[config.mk]
export PLATFORM = ihp-sg13g2
export DESIGN_NAME = inst_fetch_buf
export DESIGN_NICKNAME = d
export VERILOG_FILES = /design/src/rtl/inst_fetch_buf.sv
export SDC_FILE = /design/constraint.sdc
export NUM_CORES = 1
export LEC_CHECK = 0
export BUFFER_PORTS_ARGS = -buffer_cell sg13g2_buf_2
export CELL_PAD_IN_SITES_DETAIL_PLACEMENT = 0
export CELL_PAD_IN_SITES_GLOBAL_PLACEMENT = 1
export CORE_ASPECT_RATIO = 0.5
export CORE_MARGIN = 25
export CORE_UTILIZATION = 50
export CTS_CLUSTER_SIZE = 5
export DETAILED_ROUTE_END_ITERATION = 12
export PLACE_DENSITY = 0.83
export SLEW_MARGIN = 20
export SYNTH_ARGS = -nofsm -noshare
export SYNTH_HDL_FRONTEND = slang
export SYNTH_SLANG_ARGS = --single-unit
[constraint.sdc]
create_clock -name clk -period 1.4 [get_ports clk]
set_input_delay 0.14 -clock clk [delete_from_list [all_inputs] [get_ports clk]]
set_output_delay 0.14 -clock clk [all_outputs]
set_load 0.05 [all_outputs]
[src/rtl/inst_fetch_buf.sv]
// Purpose: fetch stage; issues ROM word reads for each PC and buffers {pc, inst} pairs in a show-ahead FIFO.
// Latency: an accepted request reaches out_valid ROM_LAT+1 cycles later when the FIFO is empty.
// Backpressure: out_ready stalls the FIFO; requests without credit (count + inflight) are dropped and flagged.
module inst_fetch_buf #(
    parameter int ADDR_W  = 32,
    parameter int DATA_W  = 32,
    parameter int DEPTH   = 4,
    parameter int ROM_LAT = 1
) (
    input  logic                      clk,
    input  logic                      reset,
    input  logic                      inst_ce,
    input  logic [ADDR_W-1:0]         pc,
    output logic                      rom_en,
    output logic [ADDR_W-3:0]         rom_addr,
    input  logic [DATA_W-1:0]         rom_rdata,
    output logic                      out_valid,
    input  logic                      out_ready,
    output logic [ADDR_W-1:0]         out_pc,
    output logic [DATA_W-1:0]         out_inst,
    output logic [$clog2(DEPTH):0]    count,
    output logic                      overflow,
    output logic                      misalign
);

    localparam int PTR_W = $clog2(DEPTH);
    localparam int CNT_W = PTR_W + 1;
    localparam logic [CNT_W:0] DEPTH_C = (CNT_W + 1)'(DEPTH);

    // Tag pipeline mirrors the ROM read latency so the returning word meets its PC.
    logic [ROM_LAT-1:0]  tag_vld;
    logic [ADDR_W-1:0]   tag_pc [ROM_LAT];
    logic [CNT_W:0]      inflight;

    logic                aligned;
    logic                accept;
    logic                push;
    logic                pop;

    logic [ADDR_W-1:0]   mem_pc   [DEPTH];
    logic [DATA_W-1:0]   mem_inst [DEPTH];
    logic [PTR_W-1:0]    wr_ptr;
    logic [PTR_W-1:0]    rd_ptr;
    logic [CNT_W-1:0]    count_q;

    assign aligned = (pc[1:0] == 2'b00);

    // Reads still travelling through the ROM hold a reserved FIFO slot.
    always_comb begin
        inflight = '0;
        for (int i = 0; i < ROM_LAT; i++) begin
            inflight = inflight + {{CNT_W{1'b0}}, tag_vld[i]};
        end
    end

    // Credit uses the registered count only, so a same-cycle pop never frees a slot early.
    assign accept = inst_ce && !reset && aligned && (({1'b0, count_q} + inflight) < DEPTH_C);

    assign rom_en    = accept;
    assign rom_addr  = pc[ADDR_W-1:2];
    assign push      = tag_vld[ROM_LAT-1] && !reset;
    assign out_valid = (count_q != '0);
    assign pop       = out_valid && out_ready;
    assign count     = count_q;
    assign out_pc    = out_valid ? mem_pc[rd_ptr]   : '0;
    assign out_inst  = out_valid ? mem_inst[rd_ptr] : '0;

    // Tag valid bits advance every cycle; reset discards reads already in flight.
    always_ff @(posedge clk) begin
        if (reset) begin
            tag_vld <= '0;
        end else begin
            tag_vld[0] <= accept;
            for (int i = 1; i < ROM_LAT; i++) begin
                tag_vld[i] <= tag_vld[i-1];
            end
        end
    end

    // Tag PCs travel alongside the valid bits; only meaningful where the valid bit is set.
    always_ff @(posedge clk) begin
        tag_pc[0] <= pc;
        for (int i = 1; i < ROM_LAT; i++) begin
            tag_pc[i] <= tag_pc[i-1];
        end
    end

    // Storage write: pair the returning ROM word with the PC that requested it.
    always_ff @(posedge clk) begin
        if (push) begin
            mem_pc[wr_ptr]   <= tag_pc[ROM_LAT-1];
            mem_inst[wr_ptr] <= rom_rdata;
        end
    end

    // FIFO pointers and occupancy; pointers wrap naturally at DEPTH (power of two).
    always_ff @(posedge clk) begin
        if (reset) begin
            wr_ptr  <= '0;
            rd_ptr  <= '0;
            count_q <= '0;
        end else begin
            if (push) begin
                wr_ptr <= wr_ptr + PTR_W'(1);
            end
            if (pop) begin
                rd_ptr <= rd_ptr + PTR_W'(1);
            end
            case ({push, pop})
                2'b10:   count_q <= count_q + CNT_W'(1);
                2'b01:   count_q <= count_q - CNT_W'(1);
                default: count_q <= count_q;
            endcase
        end
    end

    // Sticky error flags, cleared only by reset.
    always_ff @(posedge clk) begin
        if (reset) begin
            overflow <= 1'b0;
            misalign <= 1'b0;
        end else begin
            if (inst_ce && aligned && !accept) begin
                overflow <= 1'b1;
            end
            if (inst_ce && !aligned) begin
                misalign <= 1'b1;
            end
        end
    end

endmodule

After elaboration in Yosys (flattened, before gate mapping). Memory sizes are Yosys's and may differ from the RTL's. A register that Yosys moved wholly into a read port is not among the register bits. Cells that the tools add are included.

Memory bits (writable): 288. Bits in registers: 10. Input bits: 68. Memories kept: 3. Output and inout port bits: 101.

Mux-type cells: 9. $lt $le $gt $ge: 1. Reductions and logical operators: 14. Add/subtract/negate cells: 5. Eq/ne operators: 2.

Memories: mem_inst (words 4, bits a word 32, read ports 1, clocked after Yosys merged registers in 1, wr ports 1, line 41) `logic [DATA_W-1:0] mem_inst [DEPTH];`; mem_pc (words 4, bits a word 32, read ports 1, clocked after Yosys merged registers in 1, wr ports 1, line 40) `logic [ADDR_W-1:0] mem_pc [DEPTH];`; tag_pc (words 1, bits a word 32, read ports 1, clocked after Yosys merged registers in 0, wr ports 1, line 32) `logic [ADDR_W-1:0] tag_pc [ROM_LAT];`.

Operators with widths (count): two-way mux 32 bit (2); logical AND 1 bit (8); two-way mux 2 bit (4); one-hot mux 3 bit (2 select lines) (1); adder 2 x 1 -> 2 bit (second input constant) (2); adder 3 x 1 -> 4 bit (1); less-than comparator 4 x 3 -> 1 bit (second input constant) (1); adder 3 x 1 -> 3 bit (second input constant) (1); logical NOT 1 bit (3); nonzero test 3 bit (1); subtractor 3 x 1 -> 3 bit (second input constant) (1); == test 2 x 1 -> 1 bit (second input constant) (1); == test 2 bit (second input constant) (1); logical NOT 2 bit (1); two-way mux 1 bit (2); nonzero test 2 bit (1).

Depth between registers and ports, before layout. Gate-level depths: netlist of run 1.

Depth after elaboration: 6. Mapped depth: 6. Gate-level depth less buffers: 4.

Worst setup path after synthesis of run 1. Ideal clock, no wire load.

Path kind: register to output. Start point: reg count_q[0] (netlist: count[0]). End point: out out_inst[22]. Data arrival time: 1029 ps. Path buffers: 2. Setup slack: 231 ps. Cell stages (with the launch flop): 6. Cell sequence: dfrbpq_1 -> buf_8 -> nor3_2 -> inv_2 -> buf_2 -> and2_1.

Word-level cells in the longest chain between the ends: 2.

RTL lines: start, declared (line 44) `logic [CNT_W-1:0] count_q;`; start signal, assigned (line 110) `2'b10: count_q <= count_q + CNT_W'(1);`; start signal, assigned (line 111) `2'b01: count_q <= count_q - CNT_W'(1);`; start signal, assigned (line 112) `default: count_q <= count_q;`; nonzero test 3 bit (line 62) `assign out_valid = (count_q != '0);`; via out_valid (line 17) `output logic out_valid,`; two-way mux 32 bit (line 66) `assign out_inst = out_valid ? mem_inst[rd_ptr] : '0;`; end, declared (line 20) `output logic [DATA_W-1:0] out_inst,`.

The timed path passes the listed nets, and every way through them passes these cells.

==> results list, run 1 <==
* Number of max-slew violations in the final report: 0
- Synthesis produced 823 cells.
- For this design the ratio of total power to cell area is 806 nW/um^2.
- Final Net Count: between 1,000 and 1,500
* Area of the die: 75,300 sq um
* Worst Path Required: roughly 1300 ps
- Layout area overhead: 31.0%
- In this run the most critical hold path is launched from reset.
- Dominant cells by area after synthesis: sg13g2_dfrbpq_1, sg13g2_mux2_1, sg13g2_mux4_1
- The worst register-to-register path begins at wr_ptr[1]$_SDFFE_PP0P_.
* Horizontal extent of the die: 364 um
- Standby leakage power: around 1300 nW
- In this run, the number of DRC markers left after iteration 0 of detailed routing was 269.
* Cell with the largest stage delay on the worst path: sg13g2_mux4_1
- Post-route minimum period: 1320 ps
- Share of the core filled with cells in the final layout: 66.5%
- The number of antenna violations at the first check in global routing is 0.
- At the pin with the least slew margin, the transition time is 227 ps.
- The run finished, with violations left.
* DRC violations left: 0
* Synth top cells by count: sg13g2_dfrbpq_1, sg13g2_mux2_1, sg13g2_and2_1, sg13g2_mux4_1, sg13g2_buf_1
* Vias in the first global route: 8,725
- Average wire per standard cell: roughly 30 um
- Count leader, synth: sg13g2_dfrbpq_1
* Crit Path Max Fanout: 7
- Fill count: 2,062
- The core region is roughly 49,000 sq um.
- First-pass GRT wire length: 64,900 um
- Pin placement for this block handled 169 I/O pins.
- The worst setup path is of the reg2out kind.
* Post-synth top area cell: sg13g2_dfrbpq_1
* Insertion delay of the later-clocked pin in the worst-skew pair: 310 ps
* Grt total ovfl: 0
- Port Buf Inserts: 168
* Hold Path Class: in2reg
- TritonCTS built the clock tree.
- Maximum clock skew at final layout: roughly 11 ps
- Post-route insts no fill: approximately 1,400
- The number of clock buffers added by TritonCTS is 77.
* Peak VDD IR: approximately 0.022 V
* Post-synth top area share: 59.7%
- The finished cells cover between 30,000 and 40,000 sq um.
- GRT Overall Usage: under 10%
- Routability congestion estimate from global placement: 0.489
* Rows: 41
- Destination of the worst register-to-register timing path: mem_pc[2][16]$_DFFE_PP_
- The flow inserted 0 tap cells.
* Setup slack of the worst register-to-register path: 150 ps
- Adding up every negative setup slack in the final design gives 0 ps.
* Register-to-Register Path Depth: 5
* Antenna violation net count after detailed routing: 0
- Worst setup path end: out_pc[27]
- Setup repair after global routing left no endpoint under its margin.
- Setup violations remaining at the end of the flow were counted as 0.
- Root Buffer: sg13g2_buf_16
* Final Hold Fails: 0
* Worst rel slew slack: 91.0%
* Placed cells: 1,295
* CTS H-tree lvls: 4
* Share of synthesized area occupied by flip-flops and latches: approximately three fifths
- Share of cells above drive strength 1: 22.4%
- Dividing the detail-routed via count by the number of cells gives approximately 5.4.
- The final critical path takes up 94.2% of the cycle.
* Total via count in the routed design: 7,697
* Total routed wirelength: 42,900 um
* Count of maximum capacitance violations: 0
- Timing would allow up to about 760 MHz.
- Worst hold slack across all endpoints: 24.1 ps
- Clock-pin slew was measured on the worst setup and hold paths at 20 ps.
* Placed instance area: roughly 27,000 sq um
- Synthesized area per cell: 29.9 sq um
- The first TritonRoute pass finished after 4 iterations.
* Number of diodes: 0
- STA classifies the critical path endpoint as an output pin.
* Unique cell type count in the Yosys netlist: 31
* Cell Area, Synth: 24,600 sq um
- Number of max-fanout violations in the final report: 1
- Height of the die: 207 um
* Top_reg_cell synth: sg13g2_dfrbpq_1
* Synthesis Warnings: 1
* Launching element type of the critical path: flop
- The tree built by TritonCTS fans out to 300 sinks.
- Detailed placement finished with a half-perimeter wire length of 31,200 um.
- Buffer depth of the longest clock path: 3
- The critical path goes through buf_8 -> buf_1 -> mux4_1 -> and2_1 -> buf_2.
- Delay of the slowest cell on the worst path: 260 ps
* Worst endpoint data arrival time: roughly 1200 ps
* Flops & latches, synth: 300
- Entering global routing, the biggest net connects 17 pins.
* Starting utilization of the core area: 50.8%
- Violations in the final reports: max-fanout violations
[layout by cell type (no fill, tap or decap), drive strengths merged]
cell,n
or4,1
mux4,64
a21oi,5
dfrbpq,300
xor2,1
nor3,1
and4,3
nand3,2
nor2,8
o21ai,5
a221oi,1
or3,1
nand3b,2
nor2b,4
and3,1
dlygate4sd3,40
buf,344
tiehi,300
nand2,4
a21o,1
and2,64
xnor2,2
inv,7
mux2,256
nor4,5
[cells by family (layout without fill, tap and decap cells)]
logic type             after synthesis  after routing  synth area share, %
buffers and inverters               91            391                 7.07
flip-flops                         300            300                 59.7
other                                1            300               0.0295
multiplexers                       320            320                 28.8
XOR/XNOR                             3              3                0.177
AO/OA/AOI/OAI                       12             12                0.479
AND/OR/NAND/NOR                     96             96                 3.78
[per-layer routing]
metal   GRT usage [%]  wire [um]
Metal2           19.3      25300
Metal3           11.3      17200
Metal4              0        379
Metal5              0          0
[power by group]
group          total, mW  internal (mW)  switching [mW]
combinational       1.75          0.997           0.753
sequential          12.7           12.4           0.247
clock               11.6           8.37            3.18
total               26.0           21.8            4.18
[worst min path at each step]
stage	endpoint	slack (ps)	cells after the start
6_report	misalign$_SDFFE_PP0P_	20	2
5_1_grt	mem_inst[3][8]$_DFFE_PP_	0.7	2
4_1_cts	wr_ptr[0]$_SDFFE_PP0P_	6	2
3_5_place_dp	tag_pc[0][11]$_DFF_P_	240	1
3_3_place_gp	tag_pc[0][17]$_DFF_P_	240	1
2_1_floorplan	tag_pc[0][0]$_DFF_P_	170	0
[state kept, by name, summed over array words and instances, names as in the netlist, named ones only]
| signal | flops |
|---|---|
| mem_inst | 128 |
| mem_pc | 128 |
| tag_pc | 32 |
| count | 3 |
| rd_ptr | 2 |
| wr_ptr | 2 |
| misalign | 1 |
| overflow | 1 |
| tag_vld | 1 |
[timing repair]
item / CTS / global route
endpoints found under the setup margin: 65 / 59
setup buffers: 3 / 3
hold endpoints to repair: 32 / 10
resized for setup: 40 / 38
pin swaps: 1 / 2
hold buffers: 32 / 8
[final cells by class]
| cell class | instances | area (sq um) | share of cell area (%) |
|---|---|---|---|
| clock buffers | 81 | 3670 | 11.4 |
| inverters | 7 | 41.7 | 0.129 |
| multi-input cells | 431 | 8180 | 25.4 |
| flip-flops and latches | 300 | 14700 | 45.6 |
| tie cells | 300 | 2180 | 6.75 |
| repair buffers | 303 | 3480 | 10.8 |
[worst max-delay path: cells and delay by family, from the launching register on]
family	cells	cell delay (ps)
buf+inv	3	330
simple gates	1	90
flops	1	200
mux	1	260
[stage by stage]
stage          power, mW  worst slack, ps
2_1_floorplan       14.0              231
3_3_place_gp        14.3              158
3_5_place_dp        14.4              133
4_1_cts             26.1            -42.1
5_1_grt             26.7             2.48
6_report            26.0             81.0
Power figures use the tool's default switching activity.
==> inputs of run 2 (changes only) <==
- ABC_AREA: default -> 1
- CORE_UTILIZATION: 50 -> 47
- PLACE_DENSITY: 0.83 -> 0.85
- SLEW_MARGIN: 20 -> default
==> results list, run 2 <==
- Run status: finished with violations
- Post-route minimum period: 1350 ps
* Post-synth top area cell: sg13g2_dfrbpq_1
- For this run, the number of Yosys warnings is 1.
- The library cells used most frequently in the layout, excluding fill and tap cells, are sg13g2_o21ai_1, sg13g2_tiehi, sg13g2_dfrbpq_1.
* Launching element type of the critical path: flop
- TritonCTS built the clock tree.
- Cell count after synthesis: roughly 1,500
* Largest registers in the final layout: mem_inst x128, mem_pc x128, tag_pc x32
* Number of max-fanout violations in the final report: 1
- Based on the critical path, the design can be clocked at up to 739 MHz.
* Num ports: ~170
- Clock network fraction of design power: 41.5%
* Grt total ovfl: 0
- Number of sinks on the clock net: 300
- Post-route insts no fill: 2,167
- Kind of end point of the critical path: output pin
* Commonest non-fill, non-tap cell in the layout: sg13g2_o21ai_1
- Worst endpoint data arrival time: 1210 ps
- Antenna violation net count after detailed routing: 0
- Height of the die: roughly 210 um
- Counting the buffers created by CTS gives 77.
- Top_reg_cell synth: sg13g2_dfrbpq_1
* Core ar.: between 50,000 and 60,000 sq um
- After detailed routing, the average wire length per cell comes to around 23 um.
- The routed design uses approximately 19,000 um of Metal3 wire.
- Synth top cells by count: sg13g2_o21ai_1, sg13g2_dfrbpq_1, sg13g2_nand2_1
- Clock latency on the worst-skew pair, taken at its later pin, is 310 ps.
- Slew at the pin closest to its max-slew limit: 193 ps
- Highest signal layer in the routed design: Metal4
- Starting utilization of the core area: 48.4%
- Iteration-0 DRC count of the detailed router: 450
* Total via count in the routed design: 11,100
- CTS H-tree lvls: 4
- Combinational cells account for 13.7% of the total power.
- Total routed wirelength: 49,800 um
* Port Buf Inserts: 168
* Crit Path Max Fanout: 8
- Standby leakage power: 1330 nW
- Hold Path Class: in2reg
* Root Buffer: sg13g2_buf_16
* Layout area overhead: 41.2%
* Number of max-slew violations in the final report: 0
- The worst setup path is of the reg2out kind.
- The congestion estimate from routability-driven global placement came to 0.489.
* Sequential Power Share: 44.8%
- Via-to-Cell Ratio: 5.13
- Power spread over the standard cell area amounts to 787 nW/um^2.
- Number of diodes: 0
* GRT Overall Usage: 7.95%
- In this run the tightest slew margin relative to its limit is between 90 and 100%.
* Count of maximum capacitance violations: 0
* Psw: 5.49 mW
- Taps Inserted: 0
- Flops & latches, synth: 300
- Cell Area, Synth: 25,100 sq um
- The clock passes through at most 3 buffers.
* Rows: 42
- Placed cells: 2,048
- Amount of wire on Metal4 after detailed routing: 597 um
* Internal power: 22.4 mW
- Data on the critical path is required at its endpoint by 1260 ps.
- The synthesized design devotes to its leading area cell type 58.5% of total area.
- First-pass GRT wire length: 76,600 um
- For this block, wires on Metal2 add up to ~30,000 um.
- Synthesized area per cell: 16.4 sq um
- Fraction of the cycle the final worst path needs: a little over nine tenths
- After legalization and detailed placement, the total HPWL measured roughly 36,000 um.
- In this run the cell area measured after placement is 29,000 sq um.
- Summing the sequential cell areas from Yosys gives 58.5% of the chip area.
* Fill count: 2,370
- Count leader, synth: sg13g2_o21ai_1
* DRC violations left: 0
* Dominant cells by area after synthesis: sg13g2_dfrbpq_1, sg13g2_o21ai_1, sg13g2_nand2_1
- Share of cells above drive strength 1: 21.6%
- The final hold violation count is 0.
- Violations in the final reports: max-fanout violations
- Fraction of power spent switching nets: 19.7%
- The number of antenna violations at the first check in global routing is 0.
- The floorplan step defined a die boundary enclosing 80,400 sq um.
- Number of iterations in the first detailed-routing pass: 4
* Non-Filler Cell Area, Final: 35,500 sq um
- Area occupied by multi-input gates: approximately 8600 sq um
* Total area of sequential cells: approximately 15,000 sq um
- Unique cell type count in the Yosys netlist: 23
- The worst register-to-register path has a setup slack of ~230 ps.
- For the final database, setup skew stands at about 7.7 ps.
- Peak VDD IR: 0.0145 V
- Entering global routing, the biggest net connects 17 pins.
* Clock-pin slew on the worst setup and hold paths: 20 ps
- The number of global-route vias before repair is 11,600.
- Final Net Count: 2,233
* Horizontal extent of the die: around 380 um
- Total of endpoints with negative setup slack in the final report: 0
* Unrepaired setup endpoints after global routing: yes
==> run 2: changes by cell type after synthesis, sizes merged, moves of 3 or more <==
cell and delta:
a21oi +124, o21ai +317, and4 -3, nand2 +267, nor3 +6, and2 -62
nand3 +68, mux4 -64, nor2 +4, inv +135, mux2 -256, nor4 -5
nand2b +129, buf +53
==> run 2: metrics by stage <==
stage	hold slack (ps)	util, %	setup slack (ps)	setup TNS (ps)	total power [mW]
after floorplan	172	-	6.66	0	14.4
after global placement	236	56.0	110	0	15.3
after detailed placement	237	56.0	92.2	0	15.3
after CTS	30.2	66.9	-17.6	-56.9	27.7
after global routing	23.6	68.4	-40.0	-247	28.7
final	69.6	68.4	47.1	0	27.9
==> run 2: repair_timing <==
| item | CTS | global route |
|---|---|---|
| resized for setup | 228 | 122 |
| setup endpoints to repair | 64 | 64 |
| hold buffers | 34 | 0 |
| setup buffers | 0 | 4 |
| pin swaps | 7 | 55 |
| hold endpoints to repair | 37 | 0 |
==> run 2: layout make-up <==
class | instances | area share [%]
tie cells | 300 | 6.14
flip-flops and latches | 300 | 41.5
multi-input cells | 947 | 24.3
inverters | 142 | 2.24
repair buffers | 397 | 15.5
clock buffers | 81 | 10.4
==> run 2: worst paths after layout <==
path	from	endpoint	depth (start not counted)
worst max-delay path	flop	out_pc[13]	8
worst min-delay path	rom_rdata[1]	mem_inst[3][1]$_DFFE_PP_	3
worst max register to register	tag_vld$_SDFF_PP0_	mem_pc[1][20]$_DFFE_PP_	9
worst min register to register	mem_inst[1][22]$_DFFE_PP_	mem_inst[1][22]$_DFFE_PP_	2
==> run 2: logic make-up after synthesis <==
logic type / after synthesis / synth area share, %
AO/OA/AOI/OAI: 451 / 16.3
XOR/XNOR: 1 / 0.0578
buffers and inverters: 279 / 9.16
flip-flops: 300 / 58.5
other: 1 / 0.0289
AND/OR/NAND/NOR: 495 / 15.9
==> run 2: power by group through the flow <==
stage / combinational, mW / clock, mW / sequential (mW)
final: 3.82 / 11.6 / 12.5
after global routing: 4.11 / 12.1 / 12.5
after CTS: 3.50 / 11.7 / 12.5
after detailed placement: 2.76 / 0 / 12.6
after global placement: 2.73 / 0 / 12.6
after floorplan: 1.84 / 0 / 12.5
==> run 2: per-layer routing <==
metal	vias up	GRT usage (%)
Metal5	-	0
Metal4	0	0.0746
Metal3	132	11.7
Metal2	4818	21.0
Metal1	6170	-
==> run 2: worst max-delay path: stages, from the launching register on <==
cell	delay, ps
sg13g2_dfrbpq_2	200
sg13g2_inv_4	50
sg13g2_buf_16	90
sg13g2_buf_8	90
sg13g2_buf_8	80
sg13g2_a21oi_1	70
sg13g2_o21ai_1	90
sg13g2_a21oi_2	120
sg13g2_buf_8	110
==> inputs of run 3 (changes only) <==
- BUFFER_PORTS_ARGS: -buffer_cell sg13g2_buf_2 -> -buffer_cell sg13g2_buf_4
- CELL_PAD_IN_SITES_DETAIL_PLACEMENT: 0 -> default
- CELL_PAD_IN_SITES_GLOBAL_PLACEMENT: 1 -> default
- CORE_UTILIZATION: 47 -> 58
- PLACE_DENSITY: 0.85 -> 0.84
- SETUP_SLACK_MARGIN: default -> 0.3
==> results list, run 3 <==
- Number of sinks on the clock net: 300
- The floorplan step set the die width to 344 um.
- sg13g2_o21ai_1 is the most common cell in the netlist.
- Dividing the synthesized area by the synthesized cell count gives 16.4 sq um.
* Height of the die: 197 um
* Rows: 38
- Worst_ep grt: out_pc[17]
- Flops & latches, synth: 300
* Buffer depth of the longest clock path: 3
- The tool reported: "[ERROR DPL-0033] detailed placement checks failed during check placement".
- Cell count after synthesis: 1,527
- Synth top cells by count: sg13g2_o21ai_1, sg13g2_dfrbpq_1, sg13g2_nand2_1
* Port Buf Inserts: approximately 170
* Starting utilization of the core area: between 50 and 60%
- Synthesis Warnings: 1
- The tree is rooted in a sg13g2_buf_16.
- The number of antenna violations at the first check in global routing is 0.
- Num ports: 169
- Detailed placement finished with a half-perimeter wire length of 35,700 um.
* Top_reg_cell synth: sg13g2_dfrbpq_1
* Post-synth top area share: 58.5%
- Ranked by total cell area, the synthesized netlist is headed by sg13g2_dfrbpq_1, sg13g2_o21ai_1, sg13g2_nand2_1.
- The biggest area contributor in the post-synthesis netlist is sg13g2_dfrbpq_1.
- Unique cell type count in the Yosys netlist: 23
- Cell Area, Synth: around 25,000 sq um
- The run stopped with a tool error.
- In this run the number of H-tree levels came out at 4.
- TritonCTS created 77 clock buffers.
* Maximum number of pins on one net before global-route repair: 17
* Failing step: 5_1_grt
- Summing the sequential cell areas from Yosys gives between 50% and 60% of the chip area.
* Worst endpoint kind after the last repair: top-level output
* Routability congestion estimate from global placement: roughly 0.51
- Placed cells: 2,038
[run 3: repair_timing]
action	in CTS
hold buffers	34
setup endpoints to repair	242
endpoints found under the hold margin	35
cloned	0
pin swaps	60
resized for setup	332
setup buffers	37
[run 3: kinds of logic after synthesis]
logic type | Yosys count | synth area share (%)
DFF | 300 | 58.5
other | 1 | 0.0289
buffers and inverters | 279 | 9.16
and+or+nand+nor | 495 | 15.9
xor gates and xnor gates | 1 | 0.0578
AOI/OAI and AO/OA | 451 | 16.3
[run 3: per-stage QoR]
stage               cell area [sq um]  setup slack, ps
floorplan                       27600              263
global placement                30100              157
detailed placement              30100              100
CTS                             37000             39.1
==> inputs of run 4 (changes only) <==
- CORE_ASPECT_RATIO: 0.5 -> default
- CORE_UTILIZATION: 58 -> 40
- CTS_CLUSTER_SIZE: 5 -> default
- PLACE_DENSITY: 0.84 -> default
- PLACE_DENSITY_LB_ADDON: default -> 0.15
- SETUP_SLACK_MARGIN: 0.3 -> default
==> results list, run 4 (same netlist as run 2, synthesis figures left out) <==
- The run finished with clean final reports.
- The die is 301 um wide.
- Net switching is 20.5% of the power.
- Peak VDD IR: 0.0320 V
- Fill count: 3,350
- Rows: 65
- Using the TritonRoute via totals, the vias-per-cell ratio works out to 5.17.
- Total CTS buffers: 47
* Share of cells above drive strength 1: 20.1%
* Antenna violation net count after detailed routing: 0
- Height of the die: 301 um
* Taps Inserted: 0
- Psw: 4.84 mW
* Buffer depth of the longest clock path: 3
* Vias in the first global route: 11,700
- The final critical path takes up a little over nine tenths of the cycle.
- Standby leakage power: 1930 nW
- TritonCTS clock tree: done
- Launching element type of the critical path: flop
* Root Buffer: sg13g2_buf_8
- Final Hold Fails: 0
- Global routing used 7.04% of the available tracks across all layers.
* First-pass GRT wire length: between 70,000 and 80,000 um
* Total via count in the routed design: 11,100
- Sequential cells burn 52.8% of the power.
- For this design the top-level I/O count stands at 169.
- After layout, the minimum clock period comes to 1370 ps.
- Total routed wirelength: 49,400 um
- Setup repair after global routing could not meet its margin everywhere.
- Top achievable clock speed: 731 MHz
- DRC violations left: 0
- Crit Path Max Fanout: 8
* Kind of end point of the critical path: output pin
* Routability congestion estimate from global placement: between 0.5 and 0.6
- Leading cell types in the layout, fill and taps excluded: sg13g2_o21ai_1, sg13g2_tiehi, sg13g2_dfrbpq_1
- The later pin in the worst-skew pair is clocked with a latency of 310 ps.
* Starting utilization of the core area: 40.9%
* Part of the power in combinational logic: between 10% and 20%
- Worst rel slew slack: between 90% and 100%
- Power per Cell Area: around 700 nW/um^2
- Port Buf Inserts: 168
- CTS H-tree lvls: 3
* Core ar.: about 60,000 sq um
* Number of sinks on the clock net: 300
- For this run, the post-layout net count is ~2,200.
- Compared with the post-synthesis result, the final layout area differs by 37.8%.
* Average wire per standard cell: 23.1 um
- In this run, the number of DRC markers left after iteration 0 of detailed routing was 442.
* Worst setup path class: reg2out
- In the final layout, the multi-input gates occupy 8610 sq um.
- Power comes to 23.6 mW.
- On the final layout, the worst clock skew is ~10 ps.
- The first TritonRoute pass finished after 4 iterations.
- Worst endpoint data arrival time: 1230 ps
* Number of max-slew violations in the final report: 0
* Count of maximum capacitance violations: 0
- Setup violations remaining at the end of the flow were counted as 0.
- Leaving out fill and tap cells, the most frequent cell in the layout is sg13g2_o21ai_1.
* Half-perimeter wire length after placement: roughly 37,000 um
- Initial antenna violation count: 0
- The largest registers in the layout are mem_inst x128, mem_pc x128, tag_pc x32.
- The die covers 90,300 sq um.
* Number of max-fanout violations in the final report: 0
- Clock-pin slew was measured on the worst setup and hold paths at 30 ps.
- Slew at the pin closest to its max-slew limit: 178 ps
- Number of diodes: 0
- Hold Path Class: in2reg
- Grt total ovfl: 0
- Entering global routing, the biggest net connects 9 pins.
* Post-route insts no fill: 2,142
- Slack of the critical path: 31.7 ps
- Worst Path Required: between 1000 and 1500 ps
- The internal power of the cells totals 18.8 mW.
- Once placement completed, the tool counted placed cells totaling about 2,100.
- Total area of sequential cells: 14,700 sq um
- Timing analysis after detailed placement gives a worst setup slack of 75.2 ps.
- Clock network fraction of design power: between 30% and 40%
[run 4: worst paths after layout]
| path | start | slack (ps) | end | cells past startpoint |
|---|---|---|---|---|
| setup / recovery | flop | 30 | out_pc[1] | 8 |
| hold / removal | rom_rdata[0] | 70 | mem_inst[1][0]$_DFFE_PP_ | 3 |
| setup reg to reg | tag_vld$_SDFF_PP0_ | 180 | mem_pc[0][1]$_DFFE_PP_ | 7 |
| hold reg to reg | mem_inst[1][25]$_DFFE_PP_ | 290 | mem_inst[1][25]$_DFFE_PP_ | 2 |
[run 4: power groups by stage]
stage	registers, mW	logic [mW]	clock network, mW
detailed placement	12.6	2.98	0
finish	12.5	4.03	7.13
floorplan	12.5	1.84	0
global placement	12.6	2.96	0
CTS	12.5	3.59	7.24
global route	12.5	4.34	7.56
[run 4: routing by layer]
layer   vias up  global-route usage [%]  routed length (um)
Metal5        -                       0                  13
Metal4        2                  0.0238                 507
Metal3       86                    11.6               21800
Metal2     4880                    17.0               27100
Metal1     6109                       -                   -
[run 4: cell type report]
class                           count  area share, %
Clock inverter                      1         0.0315
Inverter                          142           2.30
Tie cell                          300           6.29
Clock buffer                       49           5.86
Timing Repair Buffer              403           18.2
Sequential cell                   300           42.5
Multi-Input combinational cell    947           24.9
[run 4: critical path: stages (launching register included)]
cell and delay [ps]:
sg13g2_dfrbpq_2 220, sg13g2_inv_4 60, sg13g2_buf_16 90, sg13g2_buf_16 80, sg13g2_buf_16 70, sg13g2_nand2b_1 40, sg13g2_nand3_1 140, sg13g2_a21oi_2 130
sg13g2_buf_8 110
[run 4: what timing repair did]
action | 4_1_cts | 5_1_grt
setup endpoints to repair | 64 | 82
setup buffers | 2 | 7
hold buffers | 34 | 0
hold endpoints to repair | 34 | 0
pin swaps | 13 | 51
resized for setup | 185 | 122
[run 4: stage by stage]
stage          util, %  setup TNS [ps]  area (sq um)  hold slack, ps
4_1_cts           54.5               0         33500            36.2
3_3_place_gp      48.6               0         29900             235
3_5_place_dp      48.6               0         29900             236
5_1_grt           56.3           -2440         34600            24.7
2_1_floorplan        -               0         27300             172
6_report          56.3               0         34600            74.7
